This design was run with modified .lib files in place of the original ASAP7 PDK's. Gate delays, capacitances and power were changed (see the excerpt below), so these are not the results of the original ASAP7. The PDK's .lef, .gds and wire RC files are unchanged.

**config.mk**
```make
export PLATFORM = asap7
export DESIGN_NAME = seg7_countdown_scan
export DESIGN_NICKNAME = d
export VERILOG_FILES = /design/src/rtl/seg7_pkg.sv /design/src/rtl/seg7_decode.sv /design/src/rtl/seg7_countdown_scan.sv
export SDC_FILE = /design/constraint.sdc
export NUM_CORES = 1
export LEC_CHECK = 0
export ABC_AREA = 0
export ABC_CLOCK_PERIOD_IN_PS = 690
export BUFFER_PORTS_ARGS = -buffer_cell BUFx2_ASAP7_75t_R
export CORE_ASPECT_RATIO = 1.5
export CORE_MARGIN = 2.5
export CORE_UTILIZATION = 50
export CORNER = TC
export CTS_CLUSTER_DIAMETER = 40
export DETAILED_ROUTE_END_ITERATION = 10
export GPL_ROUTABILITY_DRIVEN = 0
export PLACE_DENSITY = 0.7
export SLEW_MARGIN = 20
export SYNTH_ARGS = -nofsm -noshare
export SYNTH_HDL_FRONTEND = slang
export SYNTH_SLANG_ARGS = --single-unit
export TC_NLDM_LIB_FILES = /design/modified/asap7sc7p5t_AO_RVT_TT_nldm_211120.lib /design/modified/asap7sc7p5t_INVBUF_RVT_TT_nldm_220122.lib /design/modified/asap7sc7p5t_OA_RVT_TT_nldm_211120.lib /design/modified/asap7sc7p5t_SIMPLE_RVT_TT_nldm_211120.lib /design/modified/asap7sc7p5t_SEQ_RVT_TT_nldm_220123.lib
export TNS_END_PERCENT = 50
```
**constraint.sdc**
```tcl
# times in ps, capacitances in fF
create_clock -name clk -period 690 [get_ports clk]
set_input_delay 34.5 -clock clk [delete_from_list [all_inputs] [get_ports clk]]
set_output_delay 34.5 -clock clk [all_outputs]
set_load 1 [all_outputs]
```
**src/rtl/seg7_pkg.sv**
```systemverilog
// Shared types and constants for the countdown 7-segment display stage.
// Segment patterns are active-low, ordered a..g with index 0 = a.
package seg7_pkg;

   localparam logic [0:6] SEG_0     = 7'b0000001;
   localparam logic [0:6] SEG_1     = 7'b1001111;
   localparam logic [0:6] SEG_2     = 7'b0010010;
   localparam logic [0:6] SEG_3     = 7'b0000110;
   localparam logic [0:6] SEG_4     = 7'b1001100;
   localparam logic [0:6] SEG_5     = 7'b0100100;
   localparam logic [0:6] SEG_6     = 7'b0100000;
   localparam logic [0:6] SEG_7     = 7'b0001111;
   localparam logic [0:6] SEG_8     = 7'b0000000;
   localparam logic [0:6] SEG_9     = 7'b0000100;
   localparam logic [0:6] SEG_BLANK = 7'b1111111;
   localparam logic [0:6] SEG_DASH  = 7'b1111110;

   typedef logic [3:0] digit_t;
   localparam digit_t DIG_BLANK = 4'd10;
   localparam digit_t DIG_DASH  = 4'd11;

   typedef enum logic [1:0] {IDLE, CONV1, CONV2, COMMIT} state_t;

endpackage

```
**src/rtl/seg7_decode.sv**
```systemverilog
// Digit code to active-low segment pattern; purely combinational, zero latency.
// No flow control; codes above DASH decode to blank.
module seg7_decode
   import seg7_pkg::*;
(
   input  digit_t     code_i,
   output logic [0:6] seg_o
);

   always_comb begin
      seg_o = SEG_BLANK;
      case (code_i)
         4'd0:     seg_o = SEG_0;
         4'd1:     seg_o = SEG_1;
         4'd2:     seg_o = SEG_2;
         4'd3:     seg_o = SEG_3;
         4'd4:     seg_o = SEG_4;
         4'd5:     seg_o = SEG_5;
         4'd6:     seg_o = SEG_6;
         4'd7:     seg_o = SEG_7;
         4'd8:     seg_o = SEG_8;
         4'd9:     seg_o = SEG_9;
         DIG_DASH: seg_o = SEG_DASH;
         default:  seg_o = SEG_BLANK;
      endcase
   end

endmodule

```
**src/rtl/seg7_countdown_scan.sv**
```systemverilog
// Two countdown values -> BCD by repeated subtraction -> 4-digit multiplexed display.
// upd to done is (tens1+1)+(tens2+1)+1 cycles; upd is dropped while busy or in COMMIT.
module seg7_countdown_scan
   import seg7_pkg::*;
#(
   parameter int REFRESH_DIV = 50000,
   parameter bit BLANK_LZ    = 1'b1,
   parameter int CNT_W       = 7
) (
   input  logic             clk,
   input  logic             reset,
   input  logic             upd,
   input  logic [CNT_W-1:0] t1,
   input  logic [CNT_W-1:0] t2,
   output logic             busy,
   output logic             done,
   output logic [0:6]       a_to_g,
   output logic [3:0]       an,
   output logic             dp
);

   localparam int               PW        = (REFRESH_DIV > 1) ? $clog2(REFRESH_DIV) : 1;
   localparam logic [PW-1:0]    PRESC_MAX = PW'(REFRESH_DIV - 1);
   localparam logic [CNT_W-1:0] TEN       = CNT_W'(10);
   localparam logic [CNT_W-1:0] MAX_VAL   = CNT_W'(99);

   state_t           state_q, state_d;
   logic [CNT_W-1:0] rem_q, rem_d, t2_q, t2_d;
   digit_t           tens_q, tens_d;
   logic             oor1_q, oor1_d, oor2_q, oor2_d;
   digit_t [3:0]     conv_q, conv_d, disp_q, disp_d;

   logic [PW-1:0]    presc_q, presc_d;
   logic [1:0]       idx_q, idx_d;
   logic             started_q, started_d;
   logic             wrap;
   digit_t           sel_code;
   logic [0:6]       seg_dec, seg_d, seg_q;
   logic [3:0]       an_d, an_q;
   logic             dp_d, dp_q;

   always_comb begin
      state_d = state_q;
      rem_d   = rem_q;
      t2_d    = t2_q;
      tens_d  = tens_q;
      oor1_d  = oor1_q;
      oor2_d  = oor2_q;
      conv_d  = conv_q;
      disp_d  = disp_q;
      busy    = 1'b0;
      done    = 1'b0;
      case (state_q)
         IDLE: begin
            if (upd) begin
               rem_d   = t1;
               t2_d    = t2;
               tens_d  = '0;
               oor1_d  = (t1 > MAX_VAL);
               oor2_d  = (t2 > MAX_VAL);
               state_d = CONV1;
            end
         end
         CONV1: begin
            busy = 1'b1;
            if (!oor1_q && rem_q >= TEN) begin
               rem_d  = rem_q - TEN;
               tens_d = tens_q + 4'd1;
            end else begin
               conv_d[3] = oor1_q ? DIG_DASH : tens_q;
               conv_d[2] = oor1_q ? DIG_DASH : digit_t'(rem_q[3:0]);
               rem_d     = t2_q;
               tens_d    = '0;
               state_d   = CONV2;
            end
         end
         CONV2: begin
            busy = 1'b1;
            if (!oor2_q && rem_q >= TEN) begin
               rem_d  = rem_q - TEN;
               tens_d = tens_q + 4'd1;
            end else begin
               conv_d[1] = oor2_q ? DIG_DASH : tens_q;
               conv_d[0] = oor2_q ? DIG_DASH : digit_t'(rem_q[3:0]);
               state_d   = COMMIT;
            end
         end
         COMMIT: begin
            done    = 1'b1;
            disp_d  = conv_q;
            state_d = IDLE;
         end
         default: state_d = IDLE;
      endcase
   end

   // Outputs are computed from the next index so they switch on the same edge as idx_q.
   always_comb begin
      wrap      = (presc_q == PRESC_MAX);
      presc_d   = wrap ? '0 : presc_q + PW'(1);
      idx_d     = wrap ? idx_q + 2'd1 : idx_q;
      started_d = started_q | wrap;
      sel_code  = disp_q[idx_d];
      if (BLANK_LZ && idx_d[0] && sel_code == 4'd0) begin
         sel_code = DIG_BLANK;
      end
      an_d  = 4'b1111;
      seg_d = SEG_BLANK;
      dp_d  = 1'b1;
      if (started_d) begin
         an_d  = ~(4'b0001 << idx_d);
         seg_d = seg_dec;
         dp_d  = (idx_d != 2'd2);
      end
   end

   seg7_decode u_decode (
      .code_i (sel_code),
      .seg_o  (seg_dec)
   );

   always_ff @(posedge clk or posedge reset) begin
      if (reset) begin
         state_q   <= IDLE;
         rem_q     <= '0;
         t2_q      <= '0;
         tens_q    <= '0;
         oor1_q    <= 1'b0;
         oor2_q    <= 1'b0;
         conv_q    <= '0;
         disp_q    <= '0;
         presc_q   <= '0;
         idx_q     <= '0;
         started_q <= 1'b0;
         an_q      <= 4'b1111;
         seg_q     <= SEG_BLANK;
         dp_q      <= 1'b1;
      end else begin
         state_q   <= state_d;
         rem_q     <= rem_d;
         t2_q      <= t2_d;
         tens_q    <= tens_d;
         oor1_q    <= oor1_d;
         oor2_q    <= oor2_d;
         conv_q    <= conv_d;
         disp_q    <= disp_d;
         presc_q   <= presc_d;
         idx_q     <= idx_d;
         started_q <= started_d;
         an_q      <= an_d;
         seg_q     <= seg_d;
         dp_q      <= dp_d;
      end
   end

   assign an     = an_q;
   assign a_to_g = seg_q;
   assign dp     = dp_q;

endmodule

```
**asap7_excerpts/config.mk**
```make
# Excerpt of asap7/config.mk
# The design's config.mk overrides what is set with ?=.
export DONT_USE_CELLS          = *x1p*_ASAP7* *xp*_ASAP7*
export DONT_USE_CELLS          += SDF* ICG*
export MIN_ROUTING_LAYER       ?= M2
export MIN_CLK_ROUTING_LAYER   ?= M4
export MAX_ROUTING_LAYER       ?= M7
```
**asap7_excerpts/tech.lef**
```lef
# Excerpt of asap7/lef/asap7_tech_1x_201209.lef
LAYER M2
  TYPE ROUTING ;
  DIRECTION HORIZONTAL ;
  WIDTH 0.018 ;
  PITCH 0.045 0.036 ;
END M2
LAYER M3
  TYPE ROUTING ;
  DIRECTION VERTICAL ;
  PITCH 0.036 ;
  WIDTH 0.018 ;
END M3
LAYER M4
  TYPE ROUTING ;
  DIRECTION HORIZONTAL ;
  PITCH 0.048 ;
  WIDTH 0.024 ;
END M4
LAYER M5
  TYPE ROUTING ;
  DIRECTION VERTICAL ;
  PITCH 0.048 ;
  WIDTH 0.024 ;
END M5
LAYER M6
  TYPE ROUTING ;
  DIRECTION HORIZONTAL ;
  PITCH 0.064 ;
  WIDTH 0.032 ;
END M6
LAYER M7
  TYPE ROUTING ;
  DIRECTION VERTICAL ;
  PITCH 0.064 ;
  WIDTH 0.032 ;
  TYPE ROUTING ;
  DIRECTION VERTICAL ;
END M7
# Excerpt of asap7/lef/asap7sc7p5t_28_R_1x_220121a.lef
SITE asap7sc7p5t
  CLASS CORE ;
  SIZE 0.054 BY 0.270 ;
END asap7sc7p5t
```
**asap7_excerpts/setRC.tcl**
```tcl
# Excerpt of asap7/setRC.tcl
# kohm/um and fF/um, for estimates until the routed wires are extracted.
set_layer_rc -layer M2 -resistance 4.62311E-02 -capacitance 1.84542E-01
set_layer_rc -layer M3 -resistance 3.63251E-02 -capacitance 1.53955E-01
set_layer_rc -layer M4 -resistance 2.03083E-02 -capacitance 1.89434E-01
set_layer_rc -layer M5 -resistance 1.93005E-02 -capacitance 1.71593E-01
set_layer_rc -layer M6 -resistance 1.18619E-02 -capacitance 1.76146E-01
set_layer_rc -layer M7 -resistance 1.25311E-02 -capacitance 1.47030E-01
set_wire_rc -signal -resistance 3.23151E-02 -capacitance 1.73323E-01
set_wire_rc -clock -resistance 5.13971E-02 -capacitance 1.44549E-01
```
**asap7_excerpts/modified/cells.lib**
```liberty
/* modified .lib (not the original values) */
/* Excerpt of the modified library that the flow read. It holds, for a selection of cell families,
   the type with the most total area after synthesis of run 1. It also covers part of the worst
   setup path after synthesis of run 1. Delay tables are given for some arcs of that path, cut to
   the rows and columns near its slews and loads. Where several tables fit an arc's edges, the
   slowest sets its delay; tables that set no delay on this path are left out. The other tables are
   samples, cut to their first index points. All files have the units and conditions of the first.
   Other cells, attributes and tables are omitted. */
/* /design/modified/asap7sc7p5t_AO_RVT_TT_nldm_211120.lib (modified) */
library (asap7sc7p5t_AO_RVT_TT_nldm_211120) {
  delay_model : table_lookup;
  capacitive_load_unit (1,ff);
  leakage_power_unit : "1pW";
  time_unit : "1ps";
  voltage_unit : "1V";
  nom_voltage : 0.7;
  lu_table_template (delay_template_7x7_x1) {
    variable_1 : input_net_transition;
    variable_2 : total_output_net_capacitance;
  }
  power_lut_template (power_template_7x7_x1) {
    variable_1 : input_transition_time;
    variable_2 : total_output_net_capacitance;
  }
  cell (AO21x2_ASAP7_75t_R) {
    area : 0.10206;
    pin (Y) {
      direction : output;
      function : "(A1 * A2) + (B)";
      timing () {
        related_pin : "A2";
        timing_sense : positive_unate;
        timing_type : combinational;
        cell_rise (delay_template_7x7_x1) {
          index_1 ("10, 20");
          index_2 ("1.44, 2.88");
          values ( \
            "25.5679, 29.8496", \
            "29.1035, 33.4496" \
          );
        }
      }
    }
    pin (A1) {
      direction : input;
      capacitance : 0.600846;
      rise_capacitance : 0.600846;
      fall_capacitance : 0.592667;
    }
    pin (A2) {
      direction : input;
      capacitance : 0.617544;
      rise_capacitance : 0.617544;
      fall_capacitance : 0.61711;
    }
    pin (B) {
      direction : input;
      capacitance : 0.618242;
      rise_capacitance : 0.610422;
      fall_capacitance : 0.618242;
    }
  }
  cell (AOI21x1_ASAP7_75t_R) {
    area : 0.11664;
    leakage_power () {
      value : 182.821;
    }
    pin (Y) {
      direction : output;
      function : "(!A1 * !B) + (!A2 * !B)";
      internal_power () {
        related_pin : "B";
        when : "(!A1 * !A2)";
        rise_power (power_template_7x7_x1) {
          index_1 ("5, 10");
          index_2 ("0.36, 0.72");
          values ( \
            "0.253657, 0.257604", \
            "0.247912, 0.252821" \
          );
        }
      }
    }
    pin (A1) {
      direction : input;
      capacitance : 1.20152;
      rise_capacitance : 1.18674;
      fall_capacitance : 1.20152;
    }
    pin (A2) {
      direction : input;
      capacitance : 1.04035;
      rise_capacitance : 1.04035;
      fall_capacitance : 1.03946;
    }
    pin (B) {
      direction : input;
      capacitance : 1.22512;
      rise_capacitance : 1.22512;
      fall_capacitance : 1.22299;
    }
  }
}
/* /design/modified/asap7sc7p5t_INVBUF_RVT_TT_nldm_220122.lib (modified) */
library (asap7sc7p5t_INVBUF_RVT_TT_nldm_211120) {
  lu_table_template (delay_template_7x7_x1) {
    variable_1 : input_net_transition;
    variable_2 : total_output_net_capacitance;
  }
  cell (BUFx2_ASAP7_75t_R) {
    area : 0.0729;
    leakage_power () {
      value : 151.433;
    }
    pin (Y) {
      direction : output;
      function : "A";
    }
    pin (A) {
      direction : input;
      capacitance : 0.523593;
      rise_capacitance : 0.523593;
      fall_capacitance : 0.523545;
    }
  }
  cell (BUFx6f_ASAP7_75t_R) {
    area : 0.1458;
    pin (Y) {
      direction : output;
      function : "A";
      timing () {
        related_pin : "A";
        timing_sense : positive_unate;
        timing_type : combinational;
        cell_fall (delay_template_7x7_x1) {
          index_1 ("20, 40");
          index_2 ("5.76, 11.52");
          values ( \
            "22.5397, 26.1568", \
            "28.4182, 32.161" \
          );
        }
      }
    }
    pin (A) {
      direction : input;
      capacitance : 1.17881;
      rise_capacitance : 1.17766;
      fall_capacitance : 1.17881;
    }
  }
  cell (INVx1_ASAP7_75t_R) {
    area : 0.04374;
    leakage_power () {
      value : 89.5279;
    }
    pin (Y) {
      direction : output;
      function : "!A";
      timing () {
        related_pin : "A";
        timing_sense : negative_unate;
        timing_type : combinational;
        cell_rise (delay_template_7x7_x1) {
          index_1 ("5, 10");
          index_2 ("0.72, 1.44, 2.88");
          values ( \
            "10.9133, 15.5492, 24.6093", \
            "13.745, 18.3531, 27.3544" \
          );
        }
      }
    }
    pin (A) {
      direction : input;
      capacitance : 0.843102;
      rise_capacitance : 0.843102;
      fall_capacitance : 0.84272;
    }
  }
}
/* /design/modified/asap7sc7p5t_OA_RVT_TT_nldm_211120.lib (modified) */
library (asap7sc7p5t_OA_RVT_TT_nldm_211120) {
  lu_table_template (delay_template_7x7_x1) {
    variable_1 : input_net_transition;
    variable_2 : total_output_net_capacitance;
  }
  cell (OA211x2_ASAP7_75t_R) {
    area : 0.11664;
    pin (Y) {
      direction : output;
      function : "(A1 * B * C) + (A2 * B * C)";
      timing () {
        related_pin : "A2";
        timing_sense : positive_unate;
        timing_type : combinational;
        cell_fall (delay_template_7x7_x1) {
          index_1 ("5, 10, 20, 40");
          index_2 ("1.44, 2.88");
          values ( \
            "41.6563, 46.8972", \
            "43.4108, 48.6362", \
            "47.2474, 52.467", \
            "56.0393, 61.1941" \
          );
        }
      }
      timing () {
        related_pin : "B";
        timing_sense : positive_unate;
        timing_type : combinational;
        when : "(A1 * A2 * C)";
        cell_fall (delay_template_7x7_x1) {
          index_1 ("10, 20");
          index_2 ("1.44, 2.88");
          values ( \
            "48.6227, 53.9591", \
            "52.9793, 58.2899" \
          );
        }
      }
    }
    pin (A1) {
      direction : input;
      capacitance : 0.453926;
      rise_capacitance : 0.449304;
      fall_capacitance : 0.453926;
    }
    pin (A2) {
      direction : input;
      capacitance : 0.480724;
      rise_capacitance : 0.480485;
      fall_capacitance : 0.480724;
    }
    pin (B) {
      direction : input;
      capacitance : 0.366245;
      rise_capacitance : 0.366245;
      fall_capacitance : 0.360421;
    }
    pin (C) {
      direction : input;
      capacitance : 0.376142;
      rise_capacitance : 0.376142;
      fall_capacitance : 0.368146;
    }
  }
  cell (OA21x2_ASAP7_75t_R) {
    area : 0.10206;
    leakage_power () {
      value : 343.196;
    }
    pin (Y) {
      direction : output;
      function : "(A1 * B) + (A2 * B)";
    }
    pin (A1) {
      direction : input;
      capacitance : 0.515856;
      rise_capacitance : 0.508845;
      fall_capacitance : 0.515856;
    }
    pin (A2) {
      direction : input;
      capacitance : 0.543949;
      rise_capacitance : 0.543049;
      fall_capacitance : 0.543949;
    }
    pin (B) {
      direction : input;
      capacitance : 0.532568;
      rise_capacitance : 0.532568;
      fall_capacitance : 0.525553;
    }
  }
}
/* /design/modified/asap7sc7p5t_SIMPLE_RVT_TT_nldm_211120.lib (modified) */
library (asap7sc7p5t_SIMPLE_RVT_TT_nldm_211120) {
  lu_table_template (delay_template_7x7_x1) {
    variable_1 : input_net_transition;
    variable_2 : total_output_net_capacitance;
  }
  power_lut_template (power_template_7x7_x1) {
    variable_1 : input_transition_time;
    variable_2 : total_output_net_capacitance;
  }
  cell (AND2x2_ASAP7_75t_R) {
    area : 0.08748;
    leakage_power () {
      value : 209.7;
    }
    pin (Y) {
      direction : output;
      function : "(A * B)";
      timing () {
        related_pin : "A";
        timing_sense : positive_unate;
        timing_type : combinational;
        cell_rise (delay_template_7x7_x1) {
          index_1 ("5, 10, 20");
          index_2 ("1.44, 2.88, 5.76");
          values ( \
            "24.527, 29.0497, 36.9076", \
            "26.0559, 30.565, 38.4531", \
            "28.9697, 33.4711, 41.3391" \
          );
        }
      }
      internal_power () {
        related_pin : "B";
        rise_power (power_template_7x7_x1) {
          index_1 ("5, 10");
          index_2 ("1.44, 2.88");
          values ( \
            "0.145331, 0.15191", \
            "0.142523, 0.149031" \
          );
        }
      }
    }
    pin (A) {
      direction : input;
      capacitance : 0.65249;
      rise_capacitance : 0.65249;
      fall_capacitance : 0.634639;
    }
    pin (B) {
      direction : input;
      capacitance : 0.710535;
      rise_capacitance : 0.710134;
      fall_capacitance : 0.710535;
    }
  }
  cell (NAND2x1_ASAP7_75t_R) {
    area : 0.08748;
    leakage_power () {
      value : 123.168;
    }
    pin (Y) {
      direction : output;
      function : "(!A) + (!B)";
      timing () {
        related_pin : "A";
        timing_sense : negative_unate;
        timing_type : combinational;
        cell_rise (delay_template_7x7_x1) {
          index_1 ("5, 10");
          index_2 ("0.72, 1.44");
          values ( \
            "11.6224, 14.9423", \
            "13.5436, 16.9725" \
          );
        }
      }
    }
    pin (A) {
      direction : input;
      capacitance : 1.109;
      rise_capacitance : 1.109;
      fall_capacitance : 1.06845;
    }
    pin (B) {
      direction : input;
      capacitance : 1.10917;
      rise_capacitance : 1.1075;
      fall_capacitance : 1.10917;
    }
  }
  cell (NOR2x1_ASAP7_75t_R) {
    area : 0.08748;
    leakage_power () {
      value : 194.489;
    }
    pin (Y) {
      direction : output;
      function : "(!A * !B)";
      timing () {
        related_pin : "A";
        timing_sense : negative_unate;
        timing_type : combinational;
        cell_rise (delay_template_7x7_x1) {
          index_1 ("5, 10, 20");
          index_2 ("0.72, 1.44, 2.88");
          values ( \
            "12.06, 15.7057, 22.8878", \
            "14.0138, 17.6883, 24.9077", \
            "17.1159, 21.2047, 28.4629" \
          );
        }
      }
    }
    pin (A) {
      direction : input;
      capacitance : 1.39189;
      rise_capacitance : 1.3396;
      fall_capacitance : 1.39189;
    }
    pin (B) {
      direction : input;
      capacitance : 1.41388;
      rise_capacitance : 1.41388;
      fall_capacitance : 1.41045;
    }
  }
  cell (OR3x1_ASAP7_75t_R) {
    area : 0.08748;
    leakage_power () {
      value : 199.549;
    }
    pin (Y) {
      direction : output;
      function : "(A) + (B) + (C)";
    }
    pin (A) {
      direction : input;
      capacitance : 0.816282;
      rise_capacitance : 0.816282;
      fall_capacitance : 0.813389;
    }
    pin (B) {
      direction : input;
      capacitance : 0.763226;
      rise_capacitance : 0.747605;
      fall_capacitance : 0.763226;
    }
    pin (C) {
      direction : input;
      capacitance : 0.76362;
      rise_capacitance : 0.746543;
      fall_capacitance : 0.76362;
    }
  }
  cell (OR4x2_ASAP7_75t_R) {
    area : 0.11664;
    pin (Y) {
      direction : output;
      function : "(A) + (B) + (C) + (D)";
      timing () {
        related_pin : "A";
        timing_sense : positive_unate;
        timing_type : combinational;
        cell_fall (delay_template_7x7_x1) {
          index_1 ("40, 80");
          index_2 ("2.88, 5.76, 11.52");
          values ( \
            "54.4901, 61.9432, 74.079", \
            "65.4009, 72.8701, 85.079" \
          );
        }
      }
    }
    pin (A) {
      direction : input;
      capacitance : 0.820068;
      rise_capacitance : 0.820068;
      fall_capacitance : 0.818667;
    }
    pin (B) {
      direction : input;
      capacitance : 0.761176;
      rise_capacitance : 0.745004;
      fall_capacitance : 0.761176;
    }
    pin (C) {
      direction : input;
      capacitance : 0.756687;
      rise_capacitance : 0.740984;
      fall_capacitance : 0.756687;
    }
    pin (D) {
      direction : input;
      capacitance : 0.780718;
      rise_capacitance : 0.76374;
      fall_capacitance : 0.780718;
    }
  }
  cell (TIEHIx1_ASAP7_75t_R) {
    area : 0.04374;
    leakage_power () {
      value : 1.43801;
    }
    pin (H) {
      direction : output;
      function : "1";
    }
  }
  cell (XNOR2x2_ASAP7_75t_R) {
    area : 0.16038;
    leakage_power () {
      value : 461.247;
    }
    pin (Y) {
      direction : output;
      function : "(A * B) + (!A * !B)";
      timing () {
        related_pin : "A";
        timing_sense : positive_unate;
        timing_type : combinational;
        when : "B";
        cell_rise (delay_template_7x7_x1) {
          index_1 ("5, 10, 20");
          index_2 ("1.44, 2.88, 5.76");
          values ( \
            "25.4723, 29.7711, 37.1535", \
            "26.8153, 31.1136, 38.4975", \
            "29.4304, 33.7144, 41.0708" \
          );
        }
      }
    }
    pin (A) {
      direction : input;
      capacitance : 1.02129;
      rise_capacitance : 1.01681;
      fall_capacitance : 1.02129;
    }
    pin (B) {
      direction : input;
      capacitance : 0.987365;
      rise_capacitance : 0.987365;
      fall_capacitance : 0.877559;
    }
  }
}
/* /design/modified/asap7sc7p5t_SEQ_RVT_TT_nldm_220123.lib (modified) */
library (asap7sc7p5t_SEQ_RVT_TT_nldm_220123) {
  lu_table_template (delay_template_7x7) {
    variable_1 : input_net_transition;
    variable_2 : total_output_net_capacitance;
  }
  power_lut_template (passive_power_template_7x1) {
    variable_1 : input_transition_time;
  }
  cell (DFFASRHQNx1_ASAP7_75t_R) {
    area : 0.37908;
    leakage_power () {
      value : 536.712;
    }
    pin (QN) {
      direction : output;
      function : "IQN";
      timing () {
        related_pin : "CLK";
        timing_sense : non_unate;
        timing_type : rising_edge;
        cell_fall (delay_template_7x7) {
          index_1 ("5, 10");
          index_2 ("1.44, 2.88, 5.76");
          values ( \
            "72.0849, 83.348, 100", \
            "74.2238, 85.4923, 102.144" \
          );
        }
      }
    }
    pin (CLK) {
      direction : input;
      capacitance : 0.490673;
      rise_capacitance : 0.490673;
      fall_capacitance : 0.488762;
      internal_power () {
        when : "(!D * !RESETN * !SETN * !QN)";
        rise_power (passive_power_template_7x1) {
          index_1 ("5, 10, 20");
          values ( \
            "0.253663, 0.250903, 0.246267" \
          );
        }
      }
    }
    pin (D) {
      direction : input;
      capacitance : 0.59538;
      rise_capacitance : 0.59538;
      fall_capacitance : 0.59228;
    }
    pin (RESETN) {
      direction : input;
      capacitance : 0.784177;
      rise_capacitance : 0.784177;
      fall_capacitance : 0.781563;
    }
    pin (SETN) {
      direction : input;
      capacitance : 1.14422;
      rise_capacitance : 1.14187;
      fall_capacitance : 1.14422;
    }
    ff (IQN,IQNN) {
      clear : "!SETN";
      clocked_on : "CLK";
      next_state : "!D";
      preset : "!RESETN";
    }
  }
}
```
# results with the modified .lib
* Use of the excerpt's cells after synthesis of run 1
Instances and area:
- DFFASRHQNx1 | number 84, area 31.843 sq um
- AOI21x1 | number 30, area 3.499 sq um
- AND2x2 | number 29, area 2.537 sq um
- INVx1 | number 56, area 2.449 sq um
- OA21x2 | number 24, area 2.449 sq um
- NAND2x1 | number 22, area 1.925 sq um
- XNOR2x2 | number 12, area 1.925 sq um
- OR3x1 | number 19, area 1.662 sq um
- OA211x2 | number 13, area 1.516 sq um
- BUFx2 | number 19, area 1.385 sq um
- NOR2x1 | number 7, area 0.612 sq um
- BUFx6f | number 2, area 0.292 sq um
- OR4x2 | number 2, area 0.233 sq um
- AO21x2 | number 1, area 0.102 sq um
- TIEHIx1 | number 1, area 0.044 sq um
- types not in the excerpt (24) | number 131, area 14.055 sq um
- total | number 452, area 66.529 sq um

* Worst setup path after synthesis of run 1, arc by arc
Ideal clock, no wire load.
Launch: path kind register -> register, clock arrival at the launching flip-flop 0.0 ps
Arc by arc:
- DFFASRHQNx1 | pins CLK to QN, edge in and out rise to fall, input transition 0.0 ps, fanout 5, load 4.72 fF, arc delay 91.8 ps
- OR4x2 | pins A to Y, edge in and out fall to fall, input transition 61.8 ps, fanout 6, load 4.76 fF, arc delay 65.3 ps
- OR5x1 | pins E to Y, edge in and out fall to fall, input transition 30.1 ps, fanout 1, load 1.18 fF, arc delay 53.5 ps
- BUFx6f | pins A to Y, edge in and out fall to fall, input transition 20.4 ps, fanout 9, load 6.58 fF, arc delay 23.2 ps
- OR5x1 | pins E to Y, edge in and out fall to fall, input transition 11.8 ps, fanout 1, load 0.46 fF, arc delay 45.7 ps
- OA31x2 | pins B1 to Y, edge in and out fall to fall, input transition 14.5 ps, fanout 1, load 0.48 fF, arc delay 35.8 ps
- OA211x2 | pins A2 to Y, edge in and out fall to fall, input transition 13.3 ps, fanout 3, load 2.29 fF, arc delay 47.8 ps
- BUFx6f | pins A to Y, edge in and out fall to fall, input transition 24.4 ps, fanout 10, load 8.92 fF, arc delay 25.8 ps
- OA211x2 | pins B to Y, edge in and out fall to fall, input transition 14.5 ps, fanout 1, load 1.22 fF, arc delay 49.8 ps
- AOI21x1 | pins B to Y, edge in and out fall to rise, input transition 19.6 ps, fanout 1, load 0.62 fF, arc delay 16.7 ps
- AO21x2 | pins A2 to Y, edge in and out rise to rise, input transition 19.0 ps, fanout 1, load 0.60 fF, arc delay 26.2 ps
End of the path: arrival 481.5 ps, data required time 666.3 ps, setup slack 184.8 ps

# results with the modified .lib
==> impl_metrics.json, run 1 <==
{
  "area_growth_pct": 13.43,
  "drc_errors": 0,
  "row_count": 51,
  "dpl.hpwl_um": 916.4,
  "clk_path_buf_depth": 2,
  "max-cap-violations": 0,
  "clock_latency_ps": 62,
  "cts_tree": "done",
  "drive_above_1_share_pct": 27.55,
  "synth_top_area_cell": "DFFASRHQNx1",
  "place_inst": 644,
  "powerDensity_nw_per_um2": 7665,
  "htree_levels": 3,
  "portBuffers": 30,
  "fin_crit_ps": 569.2,
  "skew_ps": 4.440,
  "ys.warnings.count": 1,
  "ys_types": 39,
  "ant_nets": 0,
  "first_global_vias": 4167,
  "max_freq_ghz": 1.757,
  "synth_cells": 452,
  "wirelength_m2_um": 368,
  "pin_count": 31,
  "clock_sinks": 84,
  "die-height_um": 19.13,
  "syn_area_sq_um": 66.53,
  "start_util_pct": 51.72,
  "startpoint": "presc_q[4]$_DFF_PP0_",
  "path_max_fanout": 12,
  "setup_violations": 0,
  "final_core_util_pct": 58.66,
  "avgViaCountPerCell": 6.436,
  "diodes": 0,
  "nNetsFinal": 572,
  "finalCritPeriodShare_pct": 82.49,
  "num_vias": 4254,
  "reg2reg_slack_ps": 121,
  "finalSetupTns_ps": 0,
  "m4WireLength_um": 78,
  "cp.arrival_ps": 611,
  "dr.first_iter.drc_count": 145,
  "r2r_end": "a_to_g[3]$_DFF_PP1_",
  "crit_end": "a_to_g[3]$_DFF_PP1_",
  "clk_pin_slew_ps": 24,
  "synth.most_common_cell": "DFFASRHQNx1",
  "grt_max_degree": 57,
  "synth_top_area_share_pct": 47.86,
  "async_reset_ff_share_pct": 100.0,
  "yosys-top-cells-area": "DFFASRHQNx1, AOI21x1, AND2x2",
  "peakVddDrop_uv": 1800,
  "grt_use_total_pct": 5.220,
  "cts_root_buf": "BUFx4",
  "cts_inserted_buffers": 9,
  "place_area_sq_um": 73.50,
  "cts_setup_buffers": 0,
  "cp-start-kind": "flop",
  "yosysSeqAreaShare_pct": 47.86,
  "critical_path_class": "flop to flop",
  "cp-end-kind": "flop",
  "rr_worst_depth": 8,
  "required_ps": 732,
  "routed-wl-m3_um": 680,
  "dieWidth_um": 14.42,
  "slew_headroom_pct": 46.35,
  "leakage_uw": 0.08535,
  "grt_pass1_wl_um": 1916,
  "slew_viol_final": 0,
  "worst_slew_pin_slew_ps": 171.7,
  "hp-class": "input pin to asynchronous set/reset pin",
  "grt.overflow.total": 0,
  "p_total_uw": 578.5,
  "final_cells": 661,
  "nFillCells": 674,
  "yosys_register_bits": 84,
  "design.die.area_sq_um": 275.8,
  "final_area_sq_um": 75.47,
  "coreArea_sq_um": 128.6,
  "wl_per_cell_um": 1.764,
  "yosys-top-cells-count": "DFFASRHQNx1, INVx1, AOI21x1",
  "drt_pass1_iterations": 4,
  "hold_violations": 0,
  "synth.avg_cell_area_sq_um": 0.1472,
  "ys.flop_type": "DFFASRHQNx1",
  "routed_wl_um": 1166,
  "r2r_start": "presc_q[4]$_DFF_PP0_",
  "rsz0062_at_grt": "no",
  "status": "completed"
}
sequential cells by signal, indices dropped and copies added (netlist names), 4 cells and up:
register and count:
an 4, rem_q 7, conv_q 16, a_to_g 7
tens_q 4, disp_q 16, presc_q 16, t2_q 7
stage by stage:
step                hold slack, ps  worst slack, ps
global route                 3.839            104.1
detailed placement           61.64            128.5
finish                       4.050            120.8
global placement             62.44            139.2
CTS                          5.701            124.3
floorplan                    49.78            57.70
how the worst min path moves through the flow:
| stage | from | end | slack (ps) | cells after the start |
|---|---|---|---|---|
| after floorplan | t2[0] | t2_q[0]$_DFFE_PP0P_ | 50 | 1 |
| after global routing | t2[1] | t2_q[1]$_DFFE_PP0P_ | 4 | 3 |
| after global placement | reset | presc_q[2]$_DFF_PP0_ | 62 | 2 |
| final | reset | presc_q[1]$_DFF_PP0_ | 4 | 3 |
| after detailed placement | reset | presc_q[2]$_DFF_PP0_ | 62 | 2 |
| after CTS | reset | presc_q[6]$_DFF_PP0_ | 6 | 3 |
placed cells by master, fill, tap and decap left out, types with 6 or more instances in the layout:
master,netlist,final
DFFASRHQNx1,84,84
TIEHIx1,1,84
INVx1,56,55
BUFx2,19,33
AOI21x1,30,30
AND2x2,29,29
AO21x1,25,25
OA21x2,24,24
NAND2x1,22,22
AND3x1,21,21
OR3x1,19,19
OAI21x1,18,18
OR2x2,13,13
OA211x2,13,13
OR4x1,13,13
XNOR2x2,12,12
BUFx4,1,9
NOR2x1,7,7
AO221x1,6,6
cells by family (layout without fill, tap and decap cells):
group	count (synthesis)	after routing	share of synthesized area, %
DFF	84	84	47.86
AOI/OAI and AO/OA	130	130	22.38
xor gates and xnor gates	13	13	3.134
other	1	84	0.06575
and+or+nand+nor	140	140	19.46
buffers and inverters	84	108	7.101
worst max-delay path, stage by stage, from the launching register on:
cell         delay, ps
DFFASRHQNx1         99
INVx1               40
OR4x1               74
OR4x1               86
OR4x1               49
OA211x2             80
OA211x2             74
AOI21x1             17
AO21x2              27
power by group:
part	switching (uW)	internal, uW	leakage, uW
Clock	50.6	50.2	0.00272
Sequential	52.2	184	0.0276
Combinational	135	107	0.0551
area by class of cell:
type	instances	area (sq um)	area share (%)
Clock buffer	12	1.633	2.164
Clock inverter	3	0.1895	0.2512
Inverter	57	2.552	3.381
Multi-Input combinational cell	283	29.92	39.64
Sequential cell	84	31.84	42.19
Tap cell	102	2.974	3.941
Tie cell	84	3.674	4.869
Timing Repair Buffer	36	2.683	3.555
metal layers:
layer / track usage (%) / share of wire [%]
M5: 1.713 / 3.3
M7: 0 / 0
M2: 9.097 / 32
M4: 1.660 / 6.7
M6: 0 / 0
M3: 12.52 / 58
what timing repair did:
item | in CTS | in global routing
hold buffers | 2 | 0
hold endpoints to repair | 18 | 0
endpoints found under the setup margin | 0 | 0
gates resized for setup | 0 | 0
No activity file was read; power rests on OpenSTA's default activity.
==> run 2, diff against run 1 <==
--- a/config.mk
+++ b/config.mk
@@ -6,7 +6,7 @@
 export NUM_CORES = 1
 export LEC_CHECK = 0
 export ABC_AREA = 0
-export ABC_CLOCK_PERIOD_IN_PS = 690
+export ABC_CLOCK_PERIOD_IN_PS = 580
 export BUFFER_PORTS_ARGS = -buffer_cell BUFx2_ASAP7_75t_R
 export CORE_ASPECT_RATIO = 1.5
 export CORE_MARGIN = 2.5
==> constraint.sdc (replaced) <==
# times in ps, capacitances in fF
create_clock -name clk -period 580 [get_ports clk]
set_input_delay 29 -clock clk [delete_from_list [all_inputs] [get_ports clk]]
set_output_delay 29 -clock clk [all_outputs]
set_load 1 [all_outputs]
# results with the modified .lib
==> run 2 against run 1 <==
Effect of this change:
- utilization is 0.69 points higher
- fmax rose by 3.8%
- sequential share of layout area decreased by 0.49 points
- wire length shrank 0.43%
- clock skew grew 0.16 ps
- die area is the same
- total power increased by 22%
- combinational power up 20%
- cell count rose by 1.1%
- critical path depth unchanged
- clock power increased by 34%
- worst setup slack worse by 89 ps
- critical path type unchanged
- critical endpoint unchanged
- largest power group unchanged
==> impl_metrics.json, run 2 (synthesized netlist as in run 1, its figures left out) <==
{
  "die-height_um": 19.13,
  "first_global_vias": 4031,
  "r2r_end": "a_to_g[3]$_DFF_PP1_",
  "power.internal_uw": 422.7,
  "routed-wl-m3_um": 669,
  "status": "completed",
  "peakVddDrop_uv": 2857,
  "startpoint": "presc_q[0]$_DFF_PP0_",
  "cp-start-kind": "flop",
  "p_clk_share_pct": 19.1,
  "reg2reg_slack_ps": 31,
  "skew_ps": 4.598,
  "hold_violations": 0,
  "wl_per_cell_um": 1.738,
  "dpl.hpwl_um": 910.8,
  "top_usage_layer": "M3",
  "drc_errors": 0,
  "portBuffers": 30,
  "clock_sinks": 84,
  "switching_share_pct": 40.20,
  "hold_path_end": "t2_q[6]$_DFFE_PP0P_",
  "critical_path_class": "flop to flop",
  "grt_use_total_pct": 5.133,
  "hold_depth": 3,
  "leakage_uw": 0.08693,
  "cts_inserted_buffers": 9,
  "final_cell_mix": "DFFASRHQNx1, TIEHIx1, INVx1, BUFx2, AOI21x1",
  "dp_slack_ps": 42.90,
  "place_area_sq_um": 73.85,
  "num_vias": 4192,
  "finalCritPeriodShare_pct": 94.57,
  "ant_nets": 0,
  "nNetsFinal": 579,
  "cts_root_buf": "BUFx4",
  "fin_crit_ps": 548.5,
  "clk_path_buf_depth": 2,
  "finalSetupTns_ps": 0,
  "netSwitchingPower_uw": 284.2,
  "pin_count": 31,
  "path_max_fanout": 9,
  "cts_tree": "done",
  "max_freq_ghz": 1.823,
  "required_ps": 621,
  "max-cap-violations": 0,
  "dr.first_iter.drc_count": 158,
  "clk_pin_slew_ps": 27,
  "final_area_sq_um": 76.36,
  "grt_pass1_wl_um": 1873,
  "r2r_start": "presc_q[0]$_DFF_PP0_",
  "setup_violations": 0,
  "design.die.area_sq_um": 275.8,
  "hold_start": "t2[6]",
  "largestRegisters": "conv_q: 16 flops, disp_q: 16 flops, presc_q: 16 flops",
  "area_growth_pct": 14.77,
  "coreArea_sq_um": 128.6,
  "clock_latency_ps": 62,
  "grt.overflow.total": 0,
  "htree_levels": 3,
  "slew_headroom_pct": 42.34,
  "rsz0062_at_grt": "no",
  "wirelength_m2_um": 391,
  "fin_ws_ps": 31.47,
  "start_util_pct": 51.72,
  "routed_wl_um": 1161,
  "avgViaCountPerCell": 6.275,
  "drt_pass1_iterations": 4,
  "grt_use_m4_pct": 1.844,
  "hp-class": "input pin to flop",
  "row_count": 51,
  "nFillCells": 699,
  "powerDensity_nw_per_um2": 9259,
  "post_cts_resized": 0,
  "drive_above_1_share_pct": 28.45,
  "use_m3_pct": 12.20,
  "grt_max_degree": 63,
  "cp-end-kind": "flop",
  "p_seq_share_pct": 39.8,
  "use_m2_pct": 9.147,
  "comb_power_share_pct": 41.1,
  "slew_viol_final": 0,
  "m4WireLength_um": 69,
  "rr_worst_depth": 8,
  "worst_slew_pin_slew_ps": 184.5,
  "diodes": 0,
  "cp.arrival_ps": 590,
  "dieWidth_um": 14.42
}
==> run 2: how the worst max path moves through the flow <==
stage	to	slack, ps	cells past startpoint
2_1_floorplan	a_to_g[3]$_DFF_PP1_	75	10
3_3_place_gp	a_to_g[3]$_DFF_PP1_	52	8
3_5_place_dp	a_to_g[3]$_DFF_PP1_	43	8
4_1_cts	a_to_g[3]$_DFF_PP1_	37	8
5_1_grt	a_to_g[3]$_DFF_PP1_	23	8
6_report	a_to_g[3]$_DFF_PP1_	31	8
==> run 2: worst max-delay path: stages, from the launching register on <==
cell,delay (ps)
DFFASRHQNx1,108
OR4x2,69
OR5x1,81
OR5x1,55
OA31x2,37
OA211x2,63
OA211x2,68
AOI21x1,17
AO21x2,27
==> run 2: power by group through the flow <==
stage | sequential (uW) | combinational [uW] | clock (uW)
after CTS | 282 | 289 | 137
after floorplan | 266 | 282 | 0
after global routing | 286 | 303 | 142
final | 282 | 290 | 135
after global placement | 285 | 283 | 0
after detailed placement | 287 | 288 | 0
==> run 2: cell type report <==
| cell class | instances | area, sq um | share of cell area, % |
|---|---|---|---|
| Sequential cell | 84 | 31.84 | 41.70 |
| Multi-Input combinational cell | 283 | 29.92 | 39.18 |
| Tie cell | 84 | 3.674 | 4.812 |
| Timing Repair Buffer | 43 | 3.251 | 4.258 |
| Tap cell | 102 | 2.974 | 3.895 |
| Inverter | 57 | 2.552 | 3.342 |
| Clock buffer | 14 | 2.070 | 2.711 |
| Clock inverter | 1 | 0.07290 | 0.09547 |
==> run 2: timing repair <==
action / 4_1_cts / 5_1_grt
hold buffers: 3 / 2
setup buffers: 0 / 0
hold endpoints to repair: 12 / 2
==> run 2: stage by stage <==
stage / util (%) / total power, uW / hold WS, ps / std cells
6_report: 59.36 / 707.0 / 4.374 / 668
5_1_grt: 59.36 / 731.2 / 0.1925 / 668
4_1_cts: 59.24 / 707.3 / 0.8409 / 666
3_5_place_dp: 57.41 / 574.1 / 53.82 / 648
3_3_place_gp: 57.41 / 568.0 / 53.03 / 648
2_1_floorplan: - / 548.1 / 44.28 / 535
==> run 2: routing by layer <==
layer,up-vias,part of all wire (%)
M7,-,0.086
M6,2,0
M5,2,2.4
M4,19,5.9
M3,165,58
M2,2325,34
M1,1679,-
==> run 3, diff against run 2 <==
--- a/config.mk
+++ b/config.mk
@@ -6,7 +6,7 @@
 export NUM_CORES = 1
 export LEC_CHECK = 0
 export ABC_AREA = 0
-export ABC_CLOCK_PERIOD_IN_PS = 580
+export ABC_CLOCK_PERIOD_IN_PS = 540
 export BUFFER_PORTS_ARGS = -buffer_cell BUFx2_ASAP7_75t_R
 export CORE_ASPECT_RATIO = 1.5
 export CORE_MARGIN = 2.5
==> constraint.sdc (replaced) <==
# times in ps, capacitances in fF
create_clock -name clk -period 540 [get_ports clk]
set_input_delay 27 -clock clk [delete_from_list [all_inputs] [get_ports clk]]
set_output_delay 27 -clock clk [all_outputs]
set_load 1 [all_outputs]
# results with the modified .lib
==> run 3 against run 2 <==
Effect of this change:
- total power grew 6.8%
- utilization grew 0.67 points
- clock power is essentially flat
- worst setup slack lost 14 ps
- register-to-register slack lost 14 ps
- wire length grew 2.8%
- die area is the same
- via count grew 3.9%
- critical path type unchanged
- clock skew shrank 0.58 ps
==> impl_metrics.json, run 3 (synthesized netlist as in run 1, its figures left out) <==
{
  "status": "completed",
  "grt_use_total_pct": 5.308,
  "cts_tree": "done",
  "cts_setup_buffers": 0,
  "drt_pass1_iterations": 4,
  "rsz0062_at_grt": "no",
  "grt_max_degree": 63,
  "cts_hold_buf": 4,
  "path_max_fanout": 6,
  "leakage_uw": 0.08846,
  "dr.first_iter.drc_count": 111,
  "cts_root_buf": "BUFx4",
  "routed_wl_um": 1193,
  "crit_top_cell": "OR5x1",
  "portBuffers": 30,
  "slew_headroom_pct": 36.13,
  "skew_ps": 4.018,
  "worst_slew_pin_slew_ps": 204.4,
  "drive_above_1_share_pct": 30.05,
  "place_area_sq_um": 74.64,
  "clock_latency_ps": 61,
  "powerDensity_nw_per_um2": 9780,
  "ant_nets": 0,
  "row_count": 51,
  "setup_violations": 0,
  "drc_errors": 0,
  "start_util_pct": 51.72,
  "nNetsFinal": 592,
  "critical_path_class": "flop to flop",
  "crit_buf_inv": 1,
  "final_cell_mix": "DFFASRHQNx1, TIEHIx1, INVx1, BUFx2, AOI21x1",
  "avgViaCountPerCell": 6.396,
  "area_growth_pct": 16.06,
  "nFillCells": 715,
  "final_area_sq_um": 77.22,
  "clock_sinks": 84,
  "slew_viol_final": 0,
  "coreArea_sq_um": 128.6,
  "first_global_vias": 4229,
  "grt_pass1_wl_um": 1959,
  "peakVddDrop_uv": 2686,
  "num_vias": 4356,
  "max-cap-violations": 0,
  "hold_violations": 0,
  "hp-class": "input pin to flop",
  "wl_per_cell_um": 1.752,
  "path_cells": "OR4x2, OR5x1, BUFx3, OR5x1, OAI21x1, AOI211x1, NAND2x1, AO21x1, AO221x1",
  "finalSetupTns_ps": 0,
  "htree_levels": 3,
  "dpl.hpwl_um": 947.8,
  "clk_path_buf_depth": 2,
  "design.die.area_sq_um": 275.8,
  "cp.arrival_ps": 562,
  "fin_crit_ps": 522.4,
  "pin_count": 31,
  "max_freq_ghz": 1.914,
  "finalCritPeriodShare_pct": 96.73,
  "cp_top_family": "simple AND/OR/NAND/NOR gates",
  "die-height_um": 19.13,
  "grt.overflow.total": 0,
  "cts_inserted_buffers": 9,
  "largestRegisters": "conv_q: 16 flops, disp_q: 16 flops, presc_q: 16 flops",
  "crit_slowest_cell": "DFFASRHQNx1",
  "cp-start-kind": "flop",
  "max_stage_delay_ps": 106,
  "dieWidth_um": 14.42,
  "clk_pin_slew_ps": 25,
  "cp-end-kind": "flop",
  "diodes": 0,
  "required_ps": 580,
  "post_cts_resized": 0
}
[run 3: changes by cell type in the layout (fill, tap and decap cells not counted), sizes merged]
cell	delta
BUF	+12
INV	+1
[run 3: worst paths after layout]
path                                             start                     end  slack (ps)  depth (start not counted)
worst min register to register  conv_q[10]$_DFFE_PP0P_  conv_q[10]$_DFFE_PP0P_          71                          1
max in group asynchronous                        reset      idx_q[0]$_DFF_PP0_         378                          5
min in group asynchronous                        reset     t2_q[1]$_DFFE_PP0P_          12                          4
worst max register to register    presc_q[0]$_DFF_PP0_     a_to_g[4]$_DFF_PP1_          18                          9
worst max-delay path              presc_q[0]$_DFF_PP0_     a_to_g[4]$_DFF_PP1_          18                          9
worst min-delay path                             t1[5]      oor1_q$_DFFE_PP0P_           2                          3
[run 3: through the flow]
stage               hold WS (ps)  total power [uW]  util (%)  instances  setup slack, ps
floorplan                  42.28             588.6         -        535            34.76
finish                     2.498             755.2     60.02        681            17.63
detailed placement         51.21             625.3     58.02        657            18.88
global route             0.05779             783.3     60.02        681            3.410
CTS                       0.3472             756.9     59.74        676            20.83
global placement           50.89             619.1     58.02        657            32.98
[run 3: layer usage]
metal | GRT usage [%] | share of wire, % | wire (um) | vias to the layer above
M1 | - | - | - | 1705
M2 | 9.090 | 31 | 374 | 2458
M3 | 12.98 | 58 | 697 | 169
M4 | 1.816 | 7.2 | 86 | 24
M5 | 1.454 | 2.8 | 34 | 0
M6 | 0 | 0 | 0 | 0
M7 | 0 | 0 | 0 | -
[run 3: layout make-up]
cell class,count,area (sq um),share of cell area [%]
tie cells,84,3.674,4.758
repair buffers,56,4.330,5.608
multi-input cells,283,29.92,38.75
inverters,57,2.552,3.304
well taps,102,2.974,3.852
clock inverters,2,0.1312,0.1699
flip-flops and latches,84,31.84,41.24
clock buffers,13,1.793,2.323
[run 3: tightest hold or removal path, delay by kind of cell]
kind | cells | cell delay [ps]
AOI/OAI and AO/OA | 1 | 21
and+or+nand+nor | 1 | 19
buffers and inverters | 1 | 15
[run 3: power breakdown]
part / internal, uW / leakage (uW) / switching (uW) / total [uW]
clock network: 69.1 / 0.00285 / 64.7 / 134
registers: 236 / 0.0276 / 63.0 / 299
logic: 145 / 0.0580 / 178 / 323
